[src/rtl/if_id_hazard_if.sv]
// IF/ID pipeline bus: fetch-side inputs, hazard requests and the
// registered ID-side outputs plus the combinational pipeline enables.
//
// Enable semantics: a value on pc_if/instr_if is captured into IF/ID at
// a rising edge only when IF_ID_Write=1 in that cycle. PcWrite=1 lets
// the fetch stage advance. ID_EXE_Bubble=1 asks the next stage to zero
// its control fields for this cycle. The hazard inputs carry no
// handshake and act in the cycle they are asserted.
interface if_id_hazard_if;
    logic        Load_hazard;
    logic        Branch_hazard;
    logic [31:0] pc_if;
    logic [31:0] instr_if;
    logic [31:0] pc_id;
    logic [31:0] instr_id;
    logic        valid_id;
    logic        PcWrite;
    logic        IF_ID_Write;
    logic        ID_EXE_Bubble;

    // Pipeline/hazard-controller side: drives fetch data and hazards.
    modport master (
        output Load_hazard, Branch_hazard, pc_if, instr_if,
        input  pc_id, instr_id, valid_id, PcWrite, IF_ID_Write, ID_EXE_Bubble
    );

    // IF/ID stage side.
    modport slave (
        input  Load_hazard, Branch_hazard, pc_if, instr_if,
        output pc_id, instr_id, valid_id, PcWrite, IF_ID_Write, ID_EXE_Bubble
    );
endinterface

[src/rtl/if_id_hazard_stage.sv]
// IF/ID pipeline register with load-use stall, branch flush, event
// counters and a watchdog on over-long stall sequences.
module if_id_hazard_stage #(
    parameter logic [31:0] NOP_INSTR = 32'h00000013,
    parameter int          MAX_STALL = 1,
    parameter int          CNT_W     = 32
) (
    input  logic             clk,
    input  logic             reset,
    if_id_hazard_if.slave    bus,
    output logic [1:0]       state_o,
    output logic [CNT_W-1:0] stall_cnt,
    output logic [CNT_W-1:0] flush_cnt,
    output logic             stall_error
);

    // Consecutive-stall counter only has to reach MAX_STALL+1.
    localparam int CONSEC_W = $clog2(MAX_STALL + 2);
    localparam logic [CONSEC_W-1:0] CONSEC_LIM = CONSEC_W'(MAX_STALL);
    localparam logic [CONSEC_W-1:0] CONSEC_SAT = CONSEC_W'(MAX_STALL + 1);
    localparam logic [CNT_W-1:0]    CNT_MAX    = {CNT_W{1'b1}};

    typedef enum logic [1:0] {
        ST_RUN   = 2'd0,
        ST_STALL = 2'd1,
        ST_FLUSH = 2'd2
    } state_t;

    state_t              state_q, state_d;
    logic [31:0]         pc_id_q, pc_id_d;
    logic [31:0]         instr_id_q, instr_id_d;
    logic                valid_id_q, valid_id_d;
    logic [CNT_W-1:0]    stall_cnt_q, stall_cnt_d;
    logic [CNT_W-1:0]    flush_cnt_q, flush_cnt_d;
    logic [CONSEC_W-1:0] consec_q, consec_d;
    logic                stall_error_q, stall_error_d;

    logic do_flush;
    logic do_stall;

    // Action decode: branch flush wins over a load stall; reset masks both.
    always_comb begin
        do_flush = 1'b0;
        do_stall = 1'b0;
        if (!reset) begin
            do_flush = bus.Branch_hazard;
            do_stall = bus.Load_hazard && !bus.Branch_hazard;
        end
    end

    // Zero-latency pipeline enables derived from this cycle's action.
    always_comb begin
        bus.PcWrite       = 1'b1;
        bus.IF_ID_Write   = 1'b1;
        bus.ID_EXE_Bubble = 1'b0;
        if (reset || do_flush) begin
            bus.ID_EXE_Bubble = 1'b1;
        end else if (do_stall) begin
            bus.PcWrite       = 1'b0;
            bus.IF_ID_Write   = 1'b0;
            bus.ID_EXE_Bubble = 1'b1;
        end
    end

    // Next-state: FSM, IF/ID contents, counters and watchdog.
    always_comb begin
        state_d       = ST_RUN;
        pc_id_d       = bus.pc_if;
        instr_id_d    = bus.instr_if;
        valid_id_d    = 1'b1;
        stall_cnt_d   = stall_cnt_q;
        flush_cnt_d   = flush_cnt_q;
        consec_d      = '0;
        stall_error_d = stall_error_q;
        if (do_flush) begin
            state_d    = ST_FLUSH;
            instr_id_d = NOP_INSTR;
            valid_id_d = 1'b0;
            if (flush_cnt_q != CNT_MAX) begin
                flush_cnt_d = flush_cnt_q + 1'b1;
            end
        end else if (do_stall) begin
            state_d    = ST_STALL;
            pc_id_d    = pc_id_q;
            instr_id_d = instr_id_q;
            valid_id_d = valid_id_q;
            if (stall_cnt_q != CNT_MAX) begin
                stall_cnt_d = stall_cnt_q + 1'b1;
            end
            // A stall entered with MAX_STALL already behind it is one too many.
            if (consec_q >= CONSEC_LIM) begin
                stall_error_d = 1'b1;
            end
            consec_d = (consec_q >= CONSEC_SAT) ? CONSEC_SAT : consec_q + 1'b1;
        end
    end

    // State registers with synchronous reset.
    always_ff @(posedge clk) begin
        if (reset) begin
            state_q       <= ST_RUN;
            pc_id_q       <= '0;
            instr_id_q    <= NOP_INSTR;
            valid_id_q    <= 1'b0;
            stall_cnt_q   <= '0;
            flush_cnt_q   <= '0;
            consec_q      <= '0;
            stall_error_q <= 1'b0;
        end else begin
            state_q       <= state_d;
            pc_id_q       <= pc_id_d;
            instr_id_q    <= instr_id_d;
            valid_id_q    <= valid_id_d;
            stall_cnt_q   <= stall_cnt_d;
            flush_cnt_q   <= flush_cnt_d;
            consec_q      <= consec_d;
            stall_error_q <= stall_error_d;
        end
    end

    assign bus.pc_id    = pc_id_q;
    assign bus.instr_id = instr_id_q;
    assign bus.valid_id = valid_id_q;
    assign state_o      = state_q;
    assign stall_cnt    = stall_cnt_q;
    assign flush_cnt    = flush_cnt_q;
    assign stall_error  = stall_error_q;

endmodule

[src/flat_wrapper.sv]
// flat-port wrapper written by rule: the top's interface ports become plain ports
module if_id_hazard_stage_flat 
#(
    parameter logic [31:0] NOP_INSTR = 32'h00000013,
    parameter int          MAX_STALL = 1,
    parameter int          CNT_W     = 32
)
  (clk, reset, state_o, stall_cnt, flush_cnt, stall_error, bus_Load_hazard, bus_Branch_hazard, bus_pc_if, bus_instr_if, bus_pc_id, bus_instr_id, bus_valid_id, bus_PcWrite, bus_IF_ID_Write, bus_ID_EXE_Bubble);
  if_id_hazard_if bus_i ();
  input  logic clk;
  input  logic reset;
  output logic [1:0] state_o;
  output logic [CNT_W-1:0] stall_cnt;
  output logic [CNT_W-1:0] flush_cnt;
  output logic stall_error;
  input wire logic [$bits(bus_i.Load_hazard)-1:0] bus_Load_hazard;
  input wire logic [$bits(bus_i.Branch_hazard)-1:0] bus_Branch_hazard;
  input wire logic [$bits(bus_i.pc_if)-1:0] bus_pc_if;
  input wire logic [$bits(bus_i.instr_if)-1:0] bus_instr_if;
  output wire logic [$bits(bus_i.pc_id)-1:0] bus_pc_id;
  output wire logic [$bits(bus_i.instr_id)-1:0] bus_instr_id;
  output wire logic [$bits(bus_i.valid_id)-1:0] bus_valid_id;
  output wire logic [$bits(bus_i.PcWrite)-1:0] bus_PcWrite;
  output wire logic [$bits(bus_i.IF_ID_Write)-1:0] bus_IF_ID_Write;
  output wire logic [$bits(bus_i.ID_EXE_Bubble)-1:0] bus_ID_EXE_Bubble;
  assign bus_i.Load_hazard = bus_Load_hazard;
  assign bus_i.Branch_hazard = bus_Branch_hazard;
  assign bus_i.pc_if = bus_pc_if;
  assign bus_i.instr_if = bus_instr_if;
  assign bus_pc_id = bus_i.pc_id;
  assign bus_instr_id = bus_i.instr_id;
  assign bus_valid_id = bus_i.valid_id;
  assign bus_PcWrite = bus_i.PcWrite;
  assign bus_IF_ID_Write = bus_i.IF_ID_Write;
  assign bus_ID_EXE_Bubble = bus_i.ID_EXE_Bubble;
  if_id_hazard_stage #(.NOP_INSTR(NOP_INSTR), .MAX_STALL(MAX_STALL), .CNT_W(CNT_W)) u_core (.clk(clk), .reset(reset), .bus(bus_i), .state_o(state_o), .stall_cnt(stall_cnt), .flush_cnt(flush_cnt), .stall_error(stall_error));
endmodule
[config.mk]
export PLATFORM = ihp-sg13g2
export DESIGN_NAME = if_id_hazard_stage_flat
export DESIGN_NICKNAME = d
export VERILOG_FILES = /design/src/rtl/if_id_hazard_if.sv /design/src/rtl/if_id_hazard_stage.sv /design/src/flat_wrapper.sv
export SDC_FILE = /design/constraint.sdc
export NUM_CORES = 1
export LEC_CHECK = 0
export ABC_AREA = 1
export BUFFER_PORTS_ARGS = -buffer_cell sg13g2_buf_2
export CAP_MARGIN = 20
export CORE_MARGIN = 20
export CORE_UTILIZATION = 53
export CTS_CLUSTER_SIZE = 8
export DETAILED_ROUTE_END_ITERATION = 6
export HOLD_SLACK_MARGIN = 0.05
export PLACE_DENSITY = 0.85
export SLEW_MARGIN = 20
export SYNTH_ARGS = -nofsm -noshare
export SYNTH_HDL_FRONTEND = slang
export SYNTH_SLANG_ARGS = --single-unit
[constraint.sdc]
create_clock -name clk -period 2.65 [get_ports clk]
set_input_delay 0.3975 -clock clk [delete_from_list [all_inputs] [get_ports clk]]
set_output_delay 0.3975 -clock clk [all_outputs]
set_load 0.02 [all_outputs]
Yosys cells after proc, flatten, opt, wreduce, memory -nomap -nowiden

Cells that the tools add are included.

Flip-flop bits (word level): 134
Output and inout bits: 135

Bitwise logic cells: 2
Magnitude comparators: 2
Muxes and demuxes: 11
Eq/ne operators: 3
$add $sub $neg: 3
Reductions and logical operators: 9

Operators by type and width:

| operator              | count |
|---|---|
| $add 32x1->32 const B | 2 |
| $mux 32               | 2 |
| $ne 32x32->1 const B  | 2 |
| $mux 1                | 7 |
| $reduce_and 3->1      | 2 |
| $mux 2                | 2 |
| $reduce_or 4->1       | 1 |
| $reduce_or 3->1       | 1 |
| $add 2x1->2 const B   | 1 |
| $ge 2x1->1 const B    | 1 |
| $ge 2x2->1 const B    | 1 |
| $ne 2x1->1 const B    | 1 |
| $not 1->1             | 2 |
| $reduce_and 2->1      | 1 |
| $reduce_or 2->1       | 1 |
| $logic_and 1x1->1     | 1 |
| $logic_not 1->1       | 1 |
| $logic_or 1x1->1      | 1 |

Longest topological paths before layout

Gate-level depths: netlist of run 1.

Depth in word-level cells: 5
Mapped depth: 26
Gate-level depth less buffers: 24

Worst setup path before layout of run 1

OpenSTA, ideal clock, no wires.

Kind: register -> register
From: register u_core.stall_cnt_q[0] (netlist: u_core.stall_cnt[0])
To: register u_core.stall_cnt_q[16] (netlist: u_core.stall_cnt[16])
Library setup time: 0.121 ns
Arrival: 2.244 ns
Data required time: 2.529 ns
Path slack: 0.285 ns
Clock period less this slack: 2.365 ns
Stages on the path, launching flop included: 27
Path through: dfrbpq_1 -> nand2_1 -> nor2_2 -> nand2_1 -> nor2b_1 -> nand2_1 -> nor2b_1 -> nand2_1 -> nor2b_1 -> nand2_1 -> nor2b_1 -> nand3_1 -> nor3_2 -> nand4_1 -> nor2_1 -> nand2_1 -> nor2_2 -> nand2_2 -> nor2_1 -> nand2b_1 -> nand2_2 -> buf_8 -> inv_2 -> buf_4 -> nand3_1 -> nand2_1 -> nor2_1

Cells in the longest elaborated chain, start to end: 2
Elaborated cells between the ends (all ways): 3

Ends and longest elaborated chain:

| element                                               | line                      | source |
|---|---|---|
| start: declaration                                    | if_id_hazard_stage.sv:33  | `logic [CNT_W-1:0] stall_cnt_q, stall_cnt_d;` |
| start signal: assignment                              | if_id_hazard_stage.sv:114 | `stall_cnt_q <= stall_cnt_d;` |
| branches (longest 2 deep; another with $add 32x1->32) | --                        |  |

Parallel ways; which one is timed is not known.
A chain may end at the register's enable or synchronous reset.

Final worst setup path of run 1

From: register u_core.stall_cnt_q[1] (netlist: u_core.stall_cnt[1])
To: register u_core.stall_cnt_q[13] (netlist: u_core.stall_cnt[13])

Same word-level chain as after synthesis.

==> results of run 1 <==
sequential cells by signal, indices dropped and copies added, names as in the netlist:
register and count:
u_core.consec_q 2, u_core.stall_error 1, u_core.stall_cnt 32, u_core.bus.pc_id 32
u_core.bus.valid_id 1, u_core.flush_cnt 32, u_core.bus.instr_id 32, u_core.state_o 2
power by group through the flow:
stage               combinational (W)  clock [W]  sequential (W)
floorplan                   0.0000985          0         0.00287
global placement             0.000232          0         0.00284
detailed placement           0.000236          0         0.00284
CTS                          0.000239    0.00255         0.00282
global route                 0.000277    0.00266         0.00282
finish                       0.000250    0.00254         0.00282
metal layers:
layer	vias up	global-route usage, %
Metal1	3281	-
Metal2	2779	25.9
Metal3	202	15.9
Metal4	0	0.214
Metal5	-	0
metrics by stage:
stage,instances,setup WS (ns),total power (W)
3_3_place_gp,1103,0.135,0.00307
4_1_cts,1178,0.0129,0.00561
6_report,1202,0.0925,0.00561
3_5_place_dp,1103,-0.0319,0.00308
2_1_floorplan,875,0.285,0.00297
5_1_grt,1202,-0.127,0.00576
worst reg2reg max path, stage delays in order (launching register included):
cell and delay (ns):
dfrbpq_2 0.20, nand2_2 0.07, nor2_2 0.09, nand2_2 0.07, nor2b_2 0.08, nand2_2 0.06
nor2b_2 0.07, nand2_2 0.06, nor2b_2 0.08, nand2_2 0.08, nor2b_2 0.09, nand3_1 0.12
buf_1 0.10, nor3_2 0.11, nand4_1 0.19, nor2_2 0.12, nand2_2 0.08, nor2_2 0.07
nand2_2 0.05, nor2_1 0.06, nand2b_1 0.07, nand2_2 0.07, buf_8 0.10, buf_1 0.10
nor3_1 0.06, nor2_1 0.09, nor2_1 0.07
area by class of cell:
cell class	count	area, um2
multi-input combinational	448	4100
clock buffer	49	1500
tie	134	973
fill	838	4600
timing repair buffer	310	2730
inverter	121	662
clock inverter	6	32.7
sequential	134	6570
layout by cell type (no fill, tap or decap), types with 44 or more instances in the layout:
cell,Yosys,layout
a21oi_1,46,44
inv_1,120,125
buf_1,27,93
nor2_1,53,49
dfrbpq_1,134,131
o21ai_1,80,80
buf_2,3,209
nand3_1,76,76
nand2_1,104,87
tiehi,1,134
repair_timing:
item                       in CTS  in global routing
gates resized for setup         4                 56
pin swaps                       2                 17
setup endpoints to repair      17                 63
setup buffers                  20                 26
path summary, 6_finish.rpt:
check,from,endpoint,slack [ns],depth (start not counted)
max,u_core.stall_cnt[1]$_SDFFE_PP0P_,u_core.stall_cnt[13]$_SDFFE_PP0P_,0.09,26
min reg2reg,u_core.consec_q[1]$_SDFF_PP0_,u_core.consec_q[0]$_SDFF_PP0_,0.25,1
min,bus_instr_if[4],u_core.bus.instr_id[4]$_SDFFE_PP1N_,0.20,3
max reg2reg,u_core.stall_cnt[1]$_SDFFE_PP0P_,u_core.stall_cnt[13]$_SDFFE_PP0P_,0.09,26
cells by family (layout without fill, tap and decap cells):
group / count (synthesis) / count (layout) / synth area share, %
AND/OR/NAND/NOR: 301 / 301 / 22.0
buffers and inverters: 159 / 486 / 8.81
AO/OA/AOI/OAI: 134 / 134 / 10.7
flip-flops: 134 / 134 / 56.8
XOR/XNOR: 13 / 13 / 1.63
other: 1 / 134 / 0.0628
==> metrics.md, run 1 <==
| Metric | Value |
|---|---|
| Status | finished, violations left |
| Failing checks | fanout limit |
| RSZ-0062 raised after global routing | true |
| CTS max path bufs | 3 |
| Crit path max-delay family | simple AND/OR/NAND/NOR gates |
| Die area | 0.0352 mm2 |
| # rows | 38 |
| Hold buffers post-CTS | 0 |
| Sequential share of power | 50.3% |
| Post-synthesis area per instance | 15.6 um2 |
| Slew Viols, Final | 0 |
| Worst-Margin Slew | 0.301 ns |
| Vias | 6262 |
| Number of failing hold endpoints at the final stage | 0 |
| Maxcap violations | 0 |
| Unique cell type count in the Yosys netlist | 28 |
| Post-DR wirelength/cell | 23.3 um |
| GRT Total Usage | 10.2% |
| Fmax | 391 MHz |
| Post-route ant nets | 0 |
| Final instance area | 0.0166 mm2 |
| Leakage | 418 nW |
| CTS clk-pin slew, worst paths | 0.02 ns |
| # IOs | 203 |
| First-pass GRT wire length | 41.5 mm |
| Iteration-0 DRC Markers | 377 |
| Max layer used | Metal4 |
| Worst slew margin | 88.0% |
| Fin util | 78.3% |
| Total clock buffers created by CTS | 49 |
| PwrDens | 338 mW/mm2 |
| Placed Instance Area | 0.0145 mm2 |
| TNS Setup | 0 ns |
| Buf/Inv on CP | 3 |
| Final worst path period need | 2.56 ns |
| Switching power | 0.000925 W |
| Int Power | 0.00468 W |
| Max-fanout violation count | 1 |
| Share of layout cells above drive strength 1 | 26.2% |
| Crit Path Max Fanout | 8 |
| Vias in the first global route | 6118 |
| Clock root cell | buf_8 |
| Min Hold Slack | 0.205 ns |
| Cells after Synth | 742 |
| # nets final | 1266 |
| Gate power share | 4.5% |
| Clock Latency Late Sink | 0.36 ns |
| DR WL Metal4 | 1.16 mm |
| Htree depth | 5 |
| Total congestion overflow | 0 |
| Post-synth top flop | dfrbpq_1 |
| Setup CP Type | register to register |
| Critical Path Most Common Cell | nand2_2 |
| Vias/cell | 5.21 |
| CORE AREA | 0.0212 mm2 |
| Period utilisation layout | 96.5% |
| Count leader, synth | dfrbpq_1 |
| Largest area contributor in the netlist | dfrbpq_1 |
| CTS tree | built |
| WP data required | 2.88 ns |
| Register bit total from synthesis | 134 |
| Vert. Die Dim | 188 um |
| Seq/Total Area, Yosys | 56.8% |
| Initial antenna violation count | 0 |
| Top cells by area, synth | dfrbpq_1, nand2_1, o21ai_1, nand3_1, inv_1 |
| Final setup viols | 0 |
| CP max stage delay | 0.20 ns |
| PortBufs | 202 |
| DRC | 0 |
| Worst IR Drop VDD | 4580 uV |
| Gpl congestion | 0.610 |
| HP Class | input port to register |
| CTS Sinks | 134 |
| Kind of end point of the critical path | register |
| Initial Utilization | 54.6% |
| Sw Ratio | 16.5% |
| Crit-path slowest cell | dfrbpq_2 |
| Routed length on Metal3 | 12.2 mm |
| Largest net degree at the start of global routing | 17 |
| ANT cells | 0 |
| Commonest cells in the netlist | dfrbpq_1, inv_1, nand2_1, o21ai_1, nand3_1 |
| Routed WL | 28.0 mm |
| Area fraction of the dominant cell type after synthesis | 56.8% |
| Clk_skew | 0.00669 ns |
| Tap cell count | 0 |
| Arrival @ worst endpoint | 2.79 ns |
| Metal2 Wirelength | 14.6 mm |
| Initial DRT Pass Iterations | 5 |
| Mapped Area | 0.0116 mm2 |
| Area Growth Syn to Fin | 43.4% |
| Synth warn | 1 |
| Die Span X | 188 um |
| Final HPWL DP | 19.9 mm |
| Worst setup SP type | register |
| Clock share of power | 45.2% |
(Power assumes the default switching activity.)
==> inputs of run 2 (changes only) <==
==> constraint.sdc (replaced) <==
create_clock -name clk -period 2.65 [get_ports clk]
set_input_delay 0.3975 -clock clk [delete_from_list [all_inputs] [get_ports clk]]
set_output_delay 0.3975 -clock clk [all_outputs]
set_load 0.1 [all_outputs]
==> metrics.md, run 2 (same netlist as run 1, synthesis figures left out) <==
| Metric | Value |
|---|---|
| HP Class | input port to register (unchanged) |
| First-pass GRT wire length | 40.7 mm (was 41.5 mm) |
| Failing checks | fanout limit (unchanged) |
| ANT cells | 0 (unchanged) |
| Vias | 5948 (was 6262) |
| Gpl congestion | 0.613 (was 0.610) |
| CTS max path bufs | 3 (unchanged) |
| Die Span X | 188 um (unchanged) |
| Slew Viols, Final | 0 (unchanged) |
| # IOs | 203 (unchanged) |
| Cell Count Post-Placement | 1103 (unchanged) |
| TNS Setup | 0 ns (unchanged) |
| Hold buffers post-CTS | 0 (unchanged) |
| Worst IR Drop VDD | 7760 uV (was 4580 uV) |
| Post-Layout Cell Count | 1176 (was 1202) |
| PortBufs | 202 (unchanged) |
| Final HPWL DP | 20.2 mm (was 19.9 mm) |
| Status | finished, violations left (unchanged) |
| CTS tree | built (unchanged) |
| Worst-Margin Slew | 0.296 ns (was 0.301 ns) |
| Post-route ant nets | 0 (unchanged) |
| Largest net degree at the start of global routing | 17 (unchanged) |
| Worst setup SP type | register (unchanged) |
| DRC | 0 (unchanged) |
| Number of failing hold endpoints at the final stage | 0 (unchanged) |
| Routed WL | 27.0 mm (was 28.0 mm) |
| # rows | 38 (unchanged) |
| Vert. Die Dim | 188 um (unchanged) |
| Clock root cell | buf_8 (unchanged) |
| Vias/cell | 5.06 (was 5.21) |
| Area Growth Syn to Fin | 41.1% (was 43.4%) |
| Fill cell count | 891 (was 838) |
| CORE AREA | 0.0212 mm2 (unchanged) |
| Kind of end point of the critical path | register (unchanged) |
| Final worst path period need | 2.51 ns (was 2.56 ns) |
| Period utilisation layout | 94.5% (was 96.5%) |
| Placed Instance Area | 0.0145 mm2 (about the same) |
| Maxcap violations | 0 (unchanged) |
| Fin util | 77.0% (was 78.3%) |
| Initial Utilization | 54.6% (unchanged) |
| Sequential Area | 0.00658 mm2 (was 0.00657 mm2) |
| Htree depth | 5 (unchanged) |
| Vias in the first global route | 5928 (was 6118) |
| GRT Total Usage | 9.95% (was 10.2%) |
| Fmax | 399 MHz (was 391 MHz) |
| Die area | 0.0352 mm2 (unchanged) |
| Share of layout cells above drive strength 1 | 25.3% (was 26.2%) |
| Setup CP Type | register to register (unchanged) |
| Initial DRT Pass Iterations | 4 (was 5) |
| # nets final | 1237 (was 1266) |
| Tap cell count | 0 (unchanged) |
| Crit Path Max Fanout | 8 (unchanged) |
| Post-DR wirelength/cell | 22.9 um (was 23.3 um) |
| Final Power | 0.00578 W (was 0.00561 W) |
| Arrival @ worst endpoint | 2.74 ns (was 2.79 ns) |
| Commonest non-fill, non-tap cell in the layout | buf_2 (unchanged) |
| Final instance area | 0.0163 mm2 (was 0.0166 mm2) |
| Leakage | 422 nW (was 418 nW) |
| Iteration-0 DRC Markers | 395 (was 377) |
| Multi-input combinational cell area | 0.00404 mm2 (was 0.00410 mm2) |
| CTS clk-pin slew, worst paths | 0.03 ns (was 0.02 ns) |
| PwrDens | 355 mW/mm2 (was 338 mW/mm2) |
| Final setup viols | 0 (unchanged) |
| Total clock buffers created by CTS | 49 (unchanged) |
| Max-fanout violation count | 1 (unchanged) |
| Clk_skew | 0.00741 ns (was 0.00669 ns) |
| Most frequent cells in the layout | buf_2, tiehi, dfrbpq_1 (unchanged) |
| Clock Latency Late Sink | 0.36 ns (about the same) |
| CTS Sinks | 134 (unchanged) |
| WP data required | 2.88 ns (about the same) |
| Worst slew margin | 88.2% (was 88.0%) |
| Initial antenna violation count | 0 (unchanged) |
| Total congestion overflow | 0 (unchanged) |
run 2: cell types whose count changed in the layout (fill, tap and decap cells not counted), sizes merged:
cell,before,now
buf,359,333
run 2: layer usage:
metal	vias up	routed length (um)	share of wire, %	GRT usage [%]
Metal1	3230	-	-	-
Metal2	2552	14200	53	25.2
Metal3	166	11900	44	15.7
Metal4	0	825	3.1	0
Metal5	-	0	0	0
run 2: power breakdown:
group          switching (W)  total [W]  internal, W
clock               0.000742    0.00255      0.00181
combinational       0.000319   0.000411    0.0000912
sequential         0.0000208    0.00282      0.00280
total                0.00108    0.00578      0.00470
run 2: cell type report:
cell class | instances | share of cell area [%]
repair buffers | 281 | 15.3
multi-input cells | 448 | 24.8
clock buffers | 52 | 9.36
tie cells | 134 | 5.97
clock inverters | 6 | 0.200
inverters | 121 | 4.05
flip-flops and latches | 134 | 40.4
run 2: through the flow:
stage	setup slack, ns	hold slack (ns)
floorplan	0.0719	0.238
global placement	0.150	0.241
detailed placement	-0.0303	0.254
CTS	0.0186	0.185
global route	-0.0338	0.188
finish	0.145	0.194
run 2: timing repair:
action                     CTS  global route
setup buffers                2            13
gates resized for setup      3            20
pin swaps                    2             9
setup endpoints to repair   26            61
run 2: final timing paths:
kind,start,to,slack (ns),cells past startpoint
worst max-delay path,u_core.flush_cnt[1]$_SDFFE_PP0P_,u_core.flush_cnt[19]$_SDFFE_PP0P_,0.14,17
worst min-delay path,bus_Load_hazard,u_core.bus.valid_id$_SDFFE_PP0N_,0.19,2
worst max register to register,u_core.flush_cnt[1]$_SDFFE_PP0P_,u_core.flush_cnt[19]$_SDFFE_PP0P_,0.14,17
worst min register to register,u_core.consec_q[1]$_SDFF_PP0_,u_core.consec_q[0]$_SDFF_PP0_,0.26,1
run 2: worst max-delay path: stages, from the launching register on:
cell and delay, ns:
dfrbpq_2 0.20, nand2_2 0.09, nor3_2 0.13, nand4_1 0.11
buf_2 0.12, nor3_2 0.11, nand4_1 0.17, nor3_2 0.14
nand4_1 0.19, nor3_2 0.12, nand4_1 0.18, nor3_2 0.13
nand4_1 0.19, buf_2 0.15, buf_2 0.12, buf_1 0.10
nand3_1 0.04, a21oi_1 0.07
==> inputs of run 3 (changes only) <==
==> constraint.sdc (replaced) <==
create_clock -name clk -period 2.65 [get_ports clk]
set_input_delay 0.3975 -clock clk [delete_from_list [all_inputs] [get_ports clk]]
set_output_delay 0.3975 -clock clk [all_outputs]
set_load 0.01 [all_outputs]
==> metrics.md, run 3 (same netlist as run 1, synthesis figures left out) <==
| Metric | Value |
|---|---|
| Clk_skew | 0.00382 ns (was 0.00741 ns) |
| Most frequent cells in the layout | buf_2, tiehi, dfrbpq_1 (unchanged) |
| Iteration-0 DRC Markers | 255 (was 395) |
| Worst IR Drop VDD | 4590 uV (was 7760 uV) |
| # IOs | 203 (unchanged) |
| CORE AREA | 0.0212 mm2 (unchanged) |
| Area Growth Syn to Fin | 39.5% (was 41.1%) |
| Crit-path slowest cell | nand4_1 (was dfrbpq_2) |
| DRC | 0 (unchanged) |
| Min-delay src | bus_pc_if[9] (was bus_Load_hazard) |
| CTS max path bufs | 3 (unchanged) |
| RSZ-0062 raised after global routing | true |
| Vert. Die Dim | 188 um (unchanged) |
| CTS tree | built (unchanged) |
| Tap cell count | 0 (unchanged) |
| PwrDens | 344 mW/mm2 (was 355 mW/mm2) |
| Crit-path cells | nand2_2 -> nor3_2 -> nand4_1 -> nor3_2 -> nand4_1 -> nor3_2 -> nand4_1 -> nor3_2 -> nand4_1 -> nor3_2 -> nand4_1 -> buf_2 -> buf_1 -> nand2_1 -> nand2_1 -> a21oi_1 (was nand2_2 -> nor3_2 -> nand4_1 -> buf_2 -> nor3_2 -> nand4_1 -> nor3_2 -> nand4_1 -> nor3_2 -> nand4_1 -> nor3_2 -> nand4_1 -> buf_2 -> buf_2 -> buf_1 -> nand3_1 -> a21oi_1) |
| Largest net degree at the start of global routing | 17 (unchanged) |
| CP max stage delay | 0.24 ns (was 0.20 ns) |
| GRT Total Usage | 9.49% (was 9.95%) |
| Die area | 0.0352 mm2 (unchanged) |
| Worst-Margin Slew | 0.316 ns (was 0.296 ns) |
| Post-DR wirelength/cell | 21.6 um (was 22.9 um) |
| DR WL Metal4 | 735 um (was 825 um) |
| Routed length on Metal3 | 11.4 mm (was 11.9 mm) |
| Final worst path period need | 2.47 ns (was 2.51 ns) |
| CTS Sinks | 134 (unchanged) |
| Worst slew margin | 87.4% (was 88.2%) |
| WP data required | 2.88 ns (about the same) |
| Vias/cell | 5.06 (about the same) |
| Htree depth | 5 (unchanged) |
| Clock share of power | 45.2% (was 44.1%) |
| Kind of end point of the critical path | register (unchanged) |
| Placed Instance Area | 0.0144 mm2 (was 0.0145 mm2) |
| Gpl congestion | 0.610 (was 0.613) |
| Fill cell count | 895 (was 891) |
| Clock root cell | buf_8 (unchanged) |
| Hold buffers post-CTS | 0 (unchanged) |
| Vias in the first global route | 6067 (was 5928) |
| Leakage | 433 nW (was 422 nW) |
| Cell Count Post-Placement | 1101 (was 1103) |
| # rows | 38 (unchanged) |
| Setup CP Type | register to register (unchanged) |
| Crit path max-delay family | simple AND/OR/NAND/NOR gates (unchanged) |
| Final HPWL DP | 19.7 mm (was 20.2 mm) |
| Final Power | 0.00555 W (was 0.00578 W) |
| Critical Path Start | u_core.flush_cnt[1]$_SDFFE_PP0P_ (unchanged) |
| Failing checks | fanout limit (unchanged) |
| Gate power share | 4.0% (was 7.1%) |
| Final setup viols | 0 (unchanged) |
| Period utilisation layout | 93.1% (was 94.5%) |
| Total clock buffers created by CTS | 49 (unchanged) |
| Commonest non-fill, non-tap cell in the layout | buf_2 (unchanged) |
| Post-Layout Cell Count | 1164 (was 1176) |
| Fmax | 405 MHz (was 399 MHz) |
| Slew Viols, Final | 0 (unchanged) |
| Total congestion overflow | 0 (unchanged) |
| Share of layout cells above drive strength 1 | 24.3% (was 25.3%) |
| Initial antenna violation count | 0 (unchanged) |
| Post-route ant nets | 0 (unchanged) |
| PortBufs | 202 (unchanged) |
| Crit Path Max Fanout | 8 (unchanged) |
| ANT cells | 0 (unchanged) |
| Sequential share of power | 50.8% (was 48.8%) |
| Maxcap violations | 0 (unchanged) |
| Worst setup SP type | register (unchanged) |
| HP Class | input port to register (unchanged) |
| Clock Latency Late Sink | 0.36 ns (about the same) |
| Buf/Inv on CP | 2 (was 4) |
| Initial DRT Pass Iterations | 4 (unchanged) |
| Sw Ratio | 15.6% (was 18.7%) |
| First-pass GRT wire length | 39.2 mm (was 40.7 mm) |
| Int Power | 0.00468 W (was 0.00470 W) |
| Metal2 Wirelength | 13.0 mm (was 14.2 mm) |
| Switching power | 0.000868 W (was 0.00108 W) |
| Max-fanout violation count | 1 (unchanged) |
| Routed WL | 25.1 mm (was 27.0 mm) |
| Fin util | 76.1% (was 77.0%) |
| RR Startpoint | u_core.flush_cnt[1]$_SDFFE_PP0P_ (unchanged) |
| CTS clk-pin slew, worst paths | 0.02 ns (was 0.03 ns) |
| Arrival @ worst endpoint | 2.70 ns (was 2.74 ns) |
| Die Span X | 188 um (unchanged) |
| Final instance area | 0.0161 mm2 (was 0.0163 mm2) |
| Status | finished, violations left (unchanged) |
| Initial Utilization | 54.6% (unchanged) |
| Vias | 5888 (was 5948) |
| Number of failing hold endpoints at the final stage | 0 (unchanged) |
| # nets final | 1228 (was 1237) |
-- run 3: per-stage QoR --
stage               hold WS [ns]  TNS [ns]  setup WS [ns]
floorplan                  0.238         0          0.332
global placement           0.241         0          0.137
detailed placement         0.250         0         0.0213
CTS                        0.186         0        0.00899
global route               0.187    -0.734        -0.0681
finish                     0.205         0          0.183
-- run 3: worst paths after layout --
kind	slack [ns]	end	cells past startpoint
worst max-delay path	0.18	u_core.flush_cnt[27]$_SDFFE_PP0P_	16
worst min-delay path	0.21	u_core.bus.pc_id[9]$_SDFFE_PP0P_	3
worst max register to register	0.18	u_core.flush_cnt[27]$_SDFFE_PP0P_	16
worst min register to register	0.26	u_core.consec_q[0]$_SDFF_PP0_	1
-- run 3: final cells by class --
cell class                 count  area [um2]  share of cell area [%]
sequential                   134        6570                    40.8
multi-input combinational    448        4010                    24.9
timing repair buffer         272        2370                    14.7
clock buffer                  49        1500                    9.34
tie                          134         973                    6.04
inverter                     121         660                    4.10
clock inverter                 6        32.7                   0.203
-- run 3: worst register-to-register path, stage by stage, from the launching register on --
cell and delay (ns):
dfrbpq_1 0.22, nand2_2 0.10, nor3_2 0.12, nand4_1 0.18, nor3_2 0.15, nand4_1 0.19
nor3_2 0.12, nand4_1 0.16, nor3_2 0.15, nand4_1 0.24, nor3_2 0.12, nand4_1 0.14
buf_2 0.15, buf_1 0.11, nand2_1 0.06, nand2_1 0.06, a21oi_1 0.07
-- run 3: layer usage --
metal   vias up  share of wire [%]  global-route usage [%]
Metal5        -                  0                       0
Metal4        0                2.9                   0.101
Metal3      159                 45                    15.6
Metal2     2531                 52                    23.1
Metal1     3198                  -                       -
-- run 3: power groups by stage --
stage                     Clock, W  Sequential (W)  Combinational [W]
final                      0.00251         0.00282           0.000220
after global routing       0.00263         0.00282           0.000248
after CTS                  0.00253         0.00282           0.000217
after detailed placement         0         0.00284           0.000215
after global placement           0         0.00284           0.000211
after floorplan                  0         0.00285          0.0000980
-- run 3: repair_timing --
item,in CTS,in global routing
setup buffers,3,5
pin swaps,2,5
setup endpoints to repair,9,45
resized for setup,0,19
